==> src/rtl/text_frame_buffer.sv <==
// Text frame buffer: cursor-driven character writes, CR/LF/BS, clear and circular-row scroll; rd_data 1 cycle after rd_row/rd_col.
// in_ready drops for the whole clear/scroll sweep and in any cycle with clear asserted.
module text_frame_buffer #(
  parameter int                    DATA_WIDTH = 8,
  parameter int                    ROWS       = 4,
  parameter int                    COLS       = 32,
  parameter bit                    SCROLL_EN  = 1'b1,
  parameter logic [DATA_WIDTH-1:0] FILL_CHAR  = 8'h20,
  parameter logic [DATA_WIDTH-1:0] CODE_CR    = 8'h0D,
  parameter logic [DATA_WIDTH-1:0] CODE_LF    = 8'h0A,
  parameter logic [DATA_WIDTH-1:0] CODE_BS    = 8'h08
) (
  input  logic                      clk,
  input  logic                      reset,
  input  logic                      in_valid,
  input  logic [DATA_WIDTH-1:0]     in_data,
  output logic                      in_ready,
  input  logic                      clear,
  input  logic [$clog2(ROWS)-1:0]   rd_row,
  input  logic [$clog2(COLS)-1:0]   rd_col,
  output logic [DATA_WIDTH-1:0]     rd_data,
  output logic [$clog2(ROWS)-1:0]   cur_row,
  output logic [$clog2(COLS)-1:0]   cur_col,
  output logic                      busy
);
  localparam int RW    = $clog2(ROWS);
  localparam int CW    = $clog2(COLS);
  localparam int DEPTH = ROWS * COLS;
  localparam int AW    = $clog2(DEPTH);
  localparam logic [RW-1:0] LAST_ROW      = RW'(ROWS - 1);
  localparam logic [CW-1:0] LAST_COL      = CW'(COLS - 1);
  localparam logic [AW-1:0] LAST_CELL     = AW'(DEPTH - 1);
  localparam logic [AW-1:0] LAST_ROW_CELL = AW'(COLS - 1);

  typedef enum logic [1:0] {IDLE, CLEAR_ALL, CLEAR_ROW} state_t;

  state_t                  state_q, state_d;
  logic [RW-1:0]           base_q, base_d;
  logic [RW-1:0]           row_q, row_d;
  logic [CW-1:0]           col_q, col_d;
  logic [AW-1:0]           cnt_q, cnt_d;
  logic [RW-1:0]           clr_row_q, clr_row_d;
  logic [DATA_WIDTH-1:0]   rd_data_q, rd_data_d;
  logic [DATA_WIDTH-1:0]   mem_q [DEPTH];

  logic                    wr_en;
  logic [AW-1:0]           wr_addr;
  logic [DATA_WIDTH-1:0]   wr_dat;
  logic                    adv_line;
  logic                    rd_oob;
  logic [AW-1:0]           rd_addr;

  // Logical-to-physical row: the base rotates instead of moving data on scroll.
  function automatic logic [RW-1:0] phys(input logic [RW-1:0] base, input logic [RW-1:0] lrow);
    logic [RW:0] sum;
    sum = {1'b0, base} + {1'b0, lrow};
    if (sum >= (RW+1)'(ROWS)) sum = sum - (RW+1)'(ROWS);
    return sum[RW-1:0];
  endfunction

  function automatic logic [AW-1:0] cell_addr(input logic [RW-1:0] r, input logic [CW-1:0] c);
    return AW'(r) * AW'(COLS) + AW'(c);
  endfunction

  assign in_ready = (state_q == IDLE) && !clear;
  assign busy     = (state_q != IDLE);
  assign cur_row  = row_q;
  assign cur_col  = col_q;
  assign rd_data  = rd_data_q;

  always_comb begin
    state_d   = state_q;
    base_d    = base_q;
    row_d     = row_q;
    col_d     = col_q;
    cnt_d     = cnt_q;
    clr_row_d = clr_row_q;
    wr_en     = 1'b0;
    wr_addr   = cell_addr(phys(base_q, row_q), col_q);
    wr_dat    = in_data;
    adv_line  = 1'b0;

    case (state_q)
      CLEAR_ALL: begin
        wr_en   = 1'b1;
        wr_addr = cnt_q;
        wr_dat  = FILL_CHAR;
        cnt_d   = cnt_q + 1'b1;
        if (cnt_q == LAST_CELL) begin
          state_d = IDLE;
          cnt_d   = '0;
        end
      end
      CLEAR_ROW: begin
        wr_en   = 1'b1;
        wr_addr = cell_addr(clr_row_q, cnt_q[CW-1:0]);
        wr_dat  = FILL_CHAR;
        cnt_d   = cnt_q + 1'b1;
        if (cnt_q == LAST_ROW_CELL) begin
          state_d = IDLE;
          cnt_d   = '0;
        end
      end
      IDLE: begin
        if (clear) begin
          row_d   = '0;
          col_d   = '0;
          base_d  = '0;
          cnt_d   = '0;
          state_d = CLEAR_ALL;
        end else if (in_valid) begin
          if (in_data == CODE_CR) begin
            col_d = '0;
          end else if (in_data == CODE_LF) begin
            col_d    = '0;
            adv_line = 1'b1;
          end else if (in_data == CODE_BS) begin
            // Backspace stops at column 0; it never pulls the cursor up a line.
            if (col_q != '0) begin
              col_d   = col_q - 1'b1;
              wr_en   = 1'b1;
              wr_addr = cell_addr(phys(base_q, row_q), col_q - 1'b1);
              wr_dat  = FILL_CHAR;
            end
          end else begin
            wr_en = 1'b1;
            if (col_q == LAST_COL) begin
              col_d    = '0;
              adv_line = 1'b1;
            end else begin
              col_d = col_q + 1'b1;
            end
          end
        end
      end
      default: state_d = IDLE;
    endcase

    if (adv_line) begin
      if (row_q != LAST_ROW) begin
        row_d = row_q + 1'b1;
      end else begin
        // The row being cleared is phys(0) now, which becomes the new bottom row after a scroll.
        clr_row_d = base_q;
        cnt_d     = '0;
        state_d   = CLEAR_ROW;
        if (SCROLL_EN) base_d = (base_q == LAST_ROW) ? '0 : base_q + 1'b1;
        else           row_d  = '0;
      end
    end
  end

  always_comb begin
    rd_oob    = (32'(rd_row) >= ROWS) || (32'(rd_col) >= COLS);
    rd_addr   = rd_oob ? '0 : cell_addr(phys(base_q, rd_row), rd_col);
    rd_data_d = rd_oob ? FILL_CHAR : mem_q[rd_addr];
  end

  always_ff @(posedge clk) begin
    if (reset) begin
      state_q   <= CLEAR_ALL;
      base_q    <= '0;
      row_q     <= '0;
      col_q     <= '0;
      cnt_q     <= '0;
      clr_row_q <= '0;
      rd_data_q <= '0;
    end else begin
      state_q   <= state_d;
      base_q    <= base_d;
      row_q     <= row_d;
      col_q     <= col_d;
      cnt_q     <= cnt_d;
      clr_row_q <= clr_row_d;
      rd_data_q <= rd_data_d;
    end
  end

  always_ff @(posedge clk) begin
    if (wr_en && !reset) mem_q[wr_addr] <= wr_dat;
  end

endmodule

==> config.mk <==
export PLATFORM = asap7
export DESIGN_NAME = text_frame_buffer
export DESIGN_NICKNAME = d
export VERILOG_FILES = /design/src/rtl/text_frame_buffer.sv
export SDC_FILE = /design/constraint.sdc
export NUM_CORES = 1
export LEC_CHECK = 0
export ABC_AREA = 1
export BUFFER_PORTS_ARGS = -buffer_cell BUFx2_ASAP7_75t_R
export CORE_UTILIZATION = 64
export CORNER = BC
export CTS_CLUSTER_SIZE = 30
export DETAILED_ROUTE_END_ITERATION = 10
export GPL_TIMING_DRIVEN = 0
export PLACE_DENSITY = 0.92
export SYNTH_ARGS = -nofsm -noshare
export SYNTH_HDL_FRONTEND = slang
export SYNTH_SLANG_ARGS = --single-unit
==> constraint.sdc <==
# times in ps, capacitances in fF
create_clock -name clk -period 370 [get_ports clk]
set_input_delay 55.5 -clock clk [delete_from_list [all_inputs] [get_ports clk]]
set_output_delay 55.5 -clock clk [all_outputs]
set_load 1 [all_outputs]
==> results.py, run 1 <==
metrics = {
    "outcome": {
        "status": "complete, no violations",
    },
    "timing": {
        "tns_ps": 0,
        "hold_violations": 0,
        "slew_headroom_pct": 64.54,
        "final.setup_skew_ps": 12.86,
        "number_of_pins_with_negative_max_slew_slack_in_the_final_report": 0,
        "grt_setup_unrepaired": "no",
        "worst_slew_pin_slew_ps": 113.5,
        "layout_min_cycle_time_ps": 355.5,
        "post_route_fraction_of_the_period_consumed_by_the_critical_path_pct": 96.08,
        "finalSetupViolCount": 0,
        "max_freq_mhz": 2813,
    },
    "layout": {
        "antenna_cells_inserted": 0,
        "nNetsFinal": 8137,
        "multi_input_comb_area_um2": 590.5,
        "seqCellArea_um2": 306.8,
        "syn_to_final_growth_pct": 3.853,
        "num-fill-cells": 6952,
        "fraction_of_final_layout_cells_sized_beyond_drive_strength_1_pct": 17.92,
        "final_util_pct": 67.17,
    },
    "clock_network": {
        "cts.hold.buffers_added": 4,
        "clock_pin_slew_reported_for_the_worst_setup_and_hold_paths_after_clock_tree_synthesis_ps": 14,
        "cts_root_buffer": "BUFx8_ASAP7_75t_R",
        "clk_latency_ps": 91,
        "tritoncts_clock_tree": "done",
        "numClockSinks": 1052,
        "max-clock-path-buffers": 3,
        "cts_htree_levels": 2,
        "cts_resized": 0,
        "cts_setup_buffers": 0,
        "cts_buffer_count": 55,
    },
    "worst_setup_path": {
        "critical-path-max-stage-delay_ps": 54,
        "critical_path_cell_by_cell": "INVx1 -> NOR2x1 -> NOR2x2 -> BUFx2 -> OAI21x1 -> NAND2x1 -> NOR2x1 -> NAND2x1 -> BUFx2 -> BUFx3 -> OAI21x1 -> NAND2x1",
        "count_of_cells_along_the_worst_register_to_register_path": 12,
        "endpoint_kind": "flip-flop",
        "crit_path_max_delay_cell_type": "DFFHQNx1_ASAP7_75t_R",
        "worstSetupStartpointType": "flip-flop",
        "worstPathBufferInverterCount": 4,
        "timing.rr.end": "mem_q[121][2]$_DFFE_PP_",
        "critPathCapture": "mem_q[121][2]$_DFFE_PP_",
        "timing.critical_path.from": "state_q[1]$_SDFF_PP0_",
        "cp_data_arrival_time_ps": 430,
        "worst_path_dominant_cell_family": "buffers and inverters",
        "critical_path.most_common_cell": "NAND2x1_ASAP7_75t_R",
        "worst-setup-path-type": "reg -> reg",
        "r2r_setup_slack_ps": 15,
        "critical_path_rt_ps": 445,
        "r2r_start": "state_q[1]$_SDFF_PP0_",
        "cp_num_cells": 12,
        "worstPathMaxFanout": 10,
    },
    "route": {
        "final_antenna_net_count": 0,
        "drt-wirelength-per-cell_um": 3.746,
        "drc_errors": 0,
        "first_iter_violations": 1586,
        "detail_route.vias_per_cell": 8.919,
        "routed_wirelength_um": 31940,
        "firstDrtPassIters": 4,
        "dr_total_vias": 76057,
    },
    "synth": {
        "postSynthCellCount": 8028,
        "syn_nets": 8047,
        "yosys_warnings": 1,
        "synth_area_um2": 1012,
        "synthesis.area_per_instance_um2": 0.1261,
        "synth_sequential_area_ratio_pct": 30.31,
        "postSynthRegisterBits": 1052,
        "synthDistinctLibCells": 35,
    },
    "pwr": {
        "power.ir.vdd_worst_uv": 5623,
        "p_leak_nw": 656.8,
        "total_power_mw": 8.936,
        "power_density_nw_per_um2": 8503,
    },
    "placement": {
        "gp_congestion": 0.7096,
        "sum_of_net_half_perimeters_after_detailed_placement_um": 22960,
        "port-buffer-count": 29,
    },
    "floorplan": {
        "floorplan.die_area_um2": 1744,
        "start_util_pct": 64.68,
        "area_inside_the_core_boundary_um2": 1565,
        "width_of_the_die_um": 41.76,
        "die_h_um": 41.76,
        "row_count": 146,
        "num_io_pins": 36,
    },
    "hold_path": {
        "class_of_the_tightest_hold_or_removal_check": "in -> reg",
        "timing.hold.worst_path_depth": 4,
        "hold_start": "reset",
    },
    "grt": {
        "grt_start_max_net_pins": 25,
        "grt_pass1_vias": 66660,
        "grt.overflow.total": 0,
        "globalRouteTotalUtil_pct": 21.20,
        "grt_first_pass_wirelength_um": 43810,
    },
    "job": {
        "maxcap_violations": 0,
    },
}
## state kept, by name, indices dropped and copies added, names as in the netlist
signal / flops
base_q: 2
clr_row_q: 2
cnt_q: 7
cur_col: 5
cur_row: 2
mem_q: 1024
rd_data: 8
state_q: 2
## worst min path at each step
stage / to / slack [ps]
2_1_floorplan: mem_q[108][0]$_DFFE_PP_ / 41
3_3_place_gp: mem_q[125][5]$_DFFE_PP_ / 42
3_5_place_dp: mem_q[125][2]$_DFFE_PP_ / 42
4_1_cts: cur_col[0]$_SDFFE_PP0P_ / 2
5_1_grt: cur_col[0]$_SDFFE_PP0P_ / 7
6_report: cur_col[0]$_SDFFE_PP0P_ / 9
## cells in the mapped netlist (all sizes together)
cell	n	area, um^2
XOR2	8	1.283
BUF	776	66.53
XNOR2	2	0.3208
AND3	7	0.6124
OR3	2	0.1750
OA22	4	0.5832
NOR3	138	22.79
OAI21	1213	141.5
OA211	1	0.1166
NAND2	1406	123.4
AOI221	1	0.2041
INV	1095	48.20
NAND3	916	149.1
AOI21	554	64.62
OA21	428	43.68
AOI22	8	1.166
AND2	60	5.249
AOI211	45	7.873
AO21	107	9.360
NOR2	205	18.40
DFFHQN	1052	306.8
## per-layer routing
layer | track usage (%) | share of wire, % | up-vias | routed length (um)
M6 | 1.007 | 0.96 | 26 | 308
M7 | 0.6015 | 0.35 | - | 111
M1 | - | - | 25902 | -
M5 | 9.093 | 7.2 | 187 | 2302
M3 | 40.49 | 45 | 8130 | 14360
M2 | 41.07 | 26 | 40316 | 8285
M4 | 13.21 | 21 | 1496 | 6571
## stage by stage
stage          cells  hold WS (ps)  instance area (um^2)  worst slack, ps
2_1_floorplan   8028         41.43                  1012            81.48
3_3_place_gp    8423         42.22                  1025            5.532
3_5_place_dp    8423         42.35                  1025            1.690
4_1_cts         8528         2.178                  1051            18.98
5_1_grt         8528         6.707                  1051            1.284
6_report        8528         9.230                  1051            14.52
## logic make-up after synthesis
kind of cell | after synthesis | synth area share [%]
AOI/OAI and AO/OA | 2361 | 26.59
xor gates and xnor gates | 10 | 0.1585
buffers and inverters | 1871 | 11.34
DFF | 1052 | 30.31
and+or+nand+nor | 2734 | 31.60
## cell type report
cell class	instances	area share (%)
Multi-Input combinational cell	5105	56.18
Sequential cell	1052	29.19
Buffer	776	6.330
Inverter	1095	4.587
Clock buffer	87	2.278
Tap cell	366	1.016
Timing Repair Buffer	33	0.2289
Clock inverter	14	0.1873
## placed cells by master, fill, tap and decap left out, types with 2 or more instances in the layout
cell / instances
BUFx16f_ASAP7_75t_R: 51
OAI21x1_ASAP7_75t_R: 1213
OR3x1_ASAP7_75t_R: 2
BUFx4_ASAP7_75t_R: 30
AND3x1_ASAP7_75t_R: 7
BUFx24_ASAP7_75t_R: 4
AO21x1_ASAP7_75t_R: 107
DFFHQNx1_ASAP7_75t_R: 1052
AND2x2_ASAP7_75t_R: 60
XOR2x2_ASAP7_75t_R: 8
AOI211x1_ASAP7_75t_R: 45
BUFx5_ASAP7_75t_R: 16
NAND3x2_ASAP7_75t_R: 17
BUFx2_ASAP7_75t_R: 434
BUFx6f_ASAP7_75t_R: 19
BUFx8_ASAP7_75t_R: 5
AOI21x1_ASAP7_75t_R: 554
OA21x2_ASAP7_75t_R: 428
NOR3x1_ASAP7_75t_R: 133
BUFx12_ASAP7_75t_R: 17
NAND3x1_ASAP7_75t_R: 899
OA22x2_ASAP7_75t_R: 4
INVx1_ASAP7_75t_R: 1082
XNOR2x2_ASAP7_75t_R: 2
INVx2_ASAP7_75t_R: 9
NOR3x2_ASAP7_75t_R: 5
BUFx4f_ASAP7_75t_R: 83
NAND2x1_ASAP7_75t_R: 1399
AOI22x1_ASAP7_75t_R: 8
INVx6_ASAP7_75t_R: 2
NOR2x1_ASAP7_75t_R: 197
NAND2x2_ASAP7_75t_R: 7
INVx3_ASAP7_75t_R: 10
NOR2x2_ASAP7_75t_R: 8
CKINVDCx5p33_ASAP7_75t_R: 2
BUFx3_ASAP7_75t_R: 236
## where the power goes
group          switching (mW)  internal [mW]  leakage [nW]
combinational           0.748          0.317           458
sequential             0.0157           4.32           173
clock                    1.66           1.87          24.9
total                    2.42           6.51           657
## worst min-delay path, cell delays in order
cell                delay (ps)
BUFx2_ASAP7_75t_R           10
BUFx2_ASAP7_75t_R           17
AO21x1_ASAP7_75t_R          19
NOR2x1_ASAP7_75t_R          10
No activity file was read; power rests on OpenSTA's default activity.
==> inputs of run 2 (changes only) <==
--- a/config.mk
+++ b/config.mk
@@ -12,7 +12,7 @@
 export CTS_CLUSTER_SIZE = 30
 export DETAILED_ROUTE_END_ITERATION = 10
 export GPL_TIMING_DRIVEN = 0
-export PLACE_DENSITY = 0.92
+export PLACE_DENSITY_LB_ADDON = 0.05
 export SYNTH_ARGS = -nofsm -noshare
 export SYNTH_HDL_FRONTEND = slang
 export SYNTH_SLANG_ARGS = --single-unit
==> results.py, run 2 (synthesis gave the netlist of run 1 again) <==
metrics = {
    "route": {
        "drc_errors": 0,
        "dr_total_vias": 74956,
        "drt-wirelength-per-cell_um": 3.928,
        "final_antenna_net_count": 0,
        "firstDrtPassIters": 4,
        "detail_route.vias_per_cell": 8.789,
        "routed_wirelength_um": 33500,
        "first_iter_violations": 1361,
    },
    "clock_network": {
        "cts_buffer_count": 56,
        "max-clock-path-buffers": 3,
        "tritoncts_clock_tree": "done",
        "numClockSinks": 1052,
        "cts_root_buffer": "BUFx8_ASAP7_75t_R",
        "clk_latency_ps": 90,
        "cts_htree_levels": 2,
        "cts_setup_buffers": 0,
        "clock_pin_slew_reported_for_the_worst_setup_and_hold_paths_after_clock_tree_synthesis_ps": 15,
    },
    "floorplan": {
        "die_h_um": 41.76,
        "num_io_pins": 36,
        "floorplan.die_area_um2": 1744,
        "row_count": 146,
        "width_of_the_die_um": 41.76,
        "start_util_pct": 64.68,
        "area_inside_the_core_boundary_um2": 1565,
    },
    "worst_setup_path": {
        "crit_path_max_delay_cell_type": "DFFHQNx1_ASAP7_75t_R",
        "worst-setup-path-type": "reg -> reg",
        "critical_path_cell_by_cell": "INVx1 -> NOR2x1 -> NOR2x2 -> INVx2 -> AOI22x1 -> INVx1 -> AOI21x1 -> NAND2x1 -> NOR2x1 -> BUFx2 -> BUFx2 -> NAND3x1 -> NAND2x1",
        "endpoint_kind": "flip-flop",
        "cp_data_arrival_time_ps": 437,
        "worstPathMaxFanout": 10,
        "worst_path_dominant_cell_family": "buffers and inverters",
        "critical-path-max-stage-delay_ps": 56,
        "critical_path_rt_ps": 443,
        "worstSetupStartpointType": "flip-flop",
        "worstPathBufferInverterCount": 5,
    },
    "placement": {
        "gp_congestion": 0.6907,
        "port-buffer-count": 29,
        "sum_of_net_half_perimeters_after_detailed_placement_um": 23940,
        "preCtsSetupSlack_ps": 3.527,
    },
    "timing": {
        "grt_setup_unrepaired": "no",
        "worst_slew_pin_slew_ps": 118.6,
        "final.setup_skew_ps": 11.53,
        "finalSetupViolCount": 0,
        "slew_headroom_pct": 62.95,
        "number_of_pins_with_negative_max_slew_slack_in_the_final_report": 0,
        "post_route_fraction_of_the_period_consumed_by_the_critical_path_pct": 98.32,
        "tns_ps": 0,
        "hold_violations": 0,
        "max_freq_mhz": 2749,
        "worst_slack_ps": 6.205,
        "layout_min_cycle_time_ps": 363.8,
    },
    "layout": {
        "commonest_non_fill_non_tap_cell_in_the_layout": "NAND2x1_ASAP7_75t_R",
        "final_util_pct": 67.15,
        "layout.cells.most_common_list": "1399 x NAND2x1_ASAP7_75t_R, 1213 x OAI21x1_ASAP7_75t_R, 1082 x INVx1_ASAP7_75t_R",
        "antenna_cells_inserted": 0,
        "largest_register_ff_count": 1024,
        "nNetsFinal": 8139,
        "top_register": "mem_q",
        "fraction_of_final_layout_cells_sized_beyond_drive_strength_1_pct": 17.92,
        "syn_to_final_growth_pct": 3.820,
    },
    "grt": {
        "globalRouteTotalUtil_pct": 22.23,
        "grt_start_max_net_pins": 27,
        "grt_pass1_vias": 63619,
        "grt.overflow.total": 0,
        "grt_first_pass_wirelength_um": 44880,
    },
    "pwr": {
        "power.ir.vdd_worst_uv": 5528,
        "total_power_mw": 8.962,
        "p_leak_nw": 656.9,
        "power_density_nw_per_um2": 8530,
    },
    "outcome": {
        "status": "complete, no violations",
    },
    "job": {
        "maxcap_violations": 0,
    },
    "hold_path": {
        "class_of_the_tightest_hold_or_removal_check": "in -> reg",
    },
}
[run 2: cell types whose count changed in the layout (fill, tap and decap cells not counted), moves of 2 or more]
| cell | previous run | this run |
|---|---|---|
| BUFx2_ASAP7_75t_R | 434 | 437 |
| BUFx12_ASAP7_75t_R | 17 | 12 |
| INVx3_ASAP7_75t_R | 10 | 8 |
| BUFx24_ASAP7_75t_R | 4 | 6 |
| INVx5_ASAP7_75t_R | 1 | 3 |
[run 2: stage by stage]
step	cell area, um^2	hold slack, ps	instances
6_report	1051	12.87	8528
5_1_grt	1051	9.882	8528
4_1_cts	1051	3.092	8528
3_5_place_dp	1025	42.51	8423
3_3_place_gp	1025	42.11	8423
2_1_floorplan	1012	41.43	8028
[run 2: worst register-to-register path: stages, from the launching register on]
cell                  delay, ps
DFFHQNx1_ASAP7_75t_R         56
INVx1_ASAP7_75t_R            19
NOR2x1_ASAP7_75t_R           20
NOR2x2_ASAP7_75t_R           21
INVx2_ASAP7_75t_R            13
AOI22x1_ASAP7_75t_R          19
INVx1_ASAP7_75t_R            11
AOI21x1_ASAP7_75t_R          15
NAND2x1_ASAP7_75t_R          19
NOR2x1_ASAP7_75t_R           14
BUFx2_ASAP7_75t_R            43
BUFx2_ASAP7_75t_R            70
NAND3x1_ASAP7_75t_R          16
NAND2x1_ASAP7_75t_R          11
[run 2: path summary, 6_finish.rpt]
path / slack (ps) / startpoint / to / cells past startpoint
max: 6 / state_q[1]$_SDFF_PP0_ / mem_q[16][4]$_DFFE_PP_ / 13
min: 13 / clear / cur_row[1]$_SDFF_PP0_ / 5
max reg2reg: 6 / state_q[1]$_SDFF_PP0_ / mem_q[16][4]$_DFFE_PP_ / 13
min reg2reg: 43 / mem_q[125][2]$_DFFE_PP_ / mem_q[125][2]$_DFFE_PP_ / 3
[run 2: timing repair]
item                       CTS  global route
resized for setup            0             1
hold endpoints to repair     7             0
hold buffers                 5             0
setup endpoints to repair    0             4
[run 2: layout make-up]
| type | count | area (um^2) |
|---|---|---|
| Sequential cell | 1052 | 306.8 |
| Buffer | 776 | 66.54 |
| Tap cell | 366 | 10.67 |
| Inverter | 1095 | 48.20 |
| Clock buffer | 89 | 24.30 |
| Clock inverter | 11 | 1.181 |
| Timing Repair Buffer | 34 | 2.479 |
| Multi-Input combinational cell | 5105 | 590.5 |
| Fill cell | 8532 | 514.0 |
[run 2: power breakdown]
part	total (mW)	internal, mW	switching [mW]
combinational	1.08	0.318	0.760
sequential	4.34	4.32	0.0152
clock	3.55	1.88	1.66
[run 2: metal layers]
layer	share of wire (%)	track usage, %	wire, um	vias up
M3	46	42.74	15300	6535
M2	31	47.09	10290	41466
M5	5.0	6.869	1675	138
M4	18	12.26	5963	899
M1	-	-	-	25902
M6	0.65	0.7185	219	16
M7	0.13	0.2047	44	-
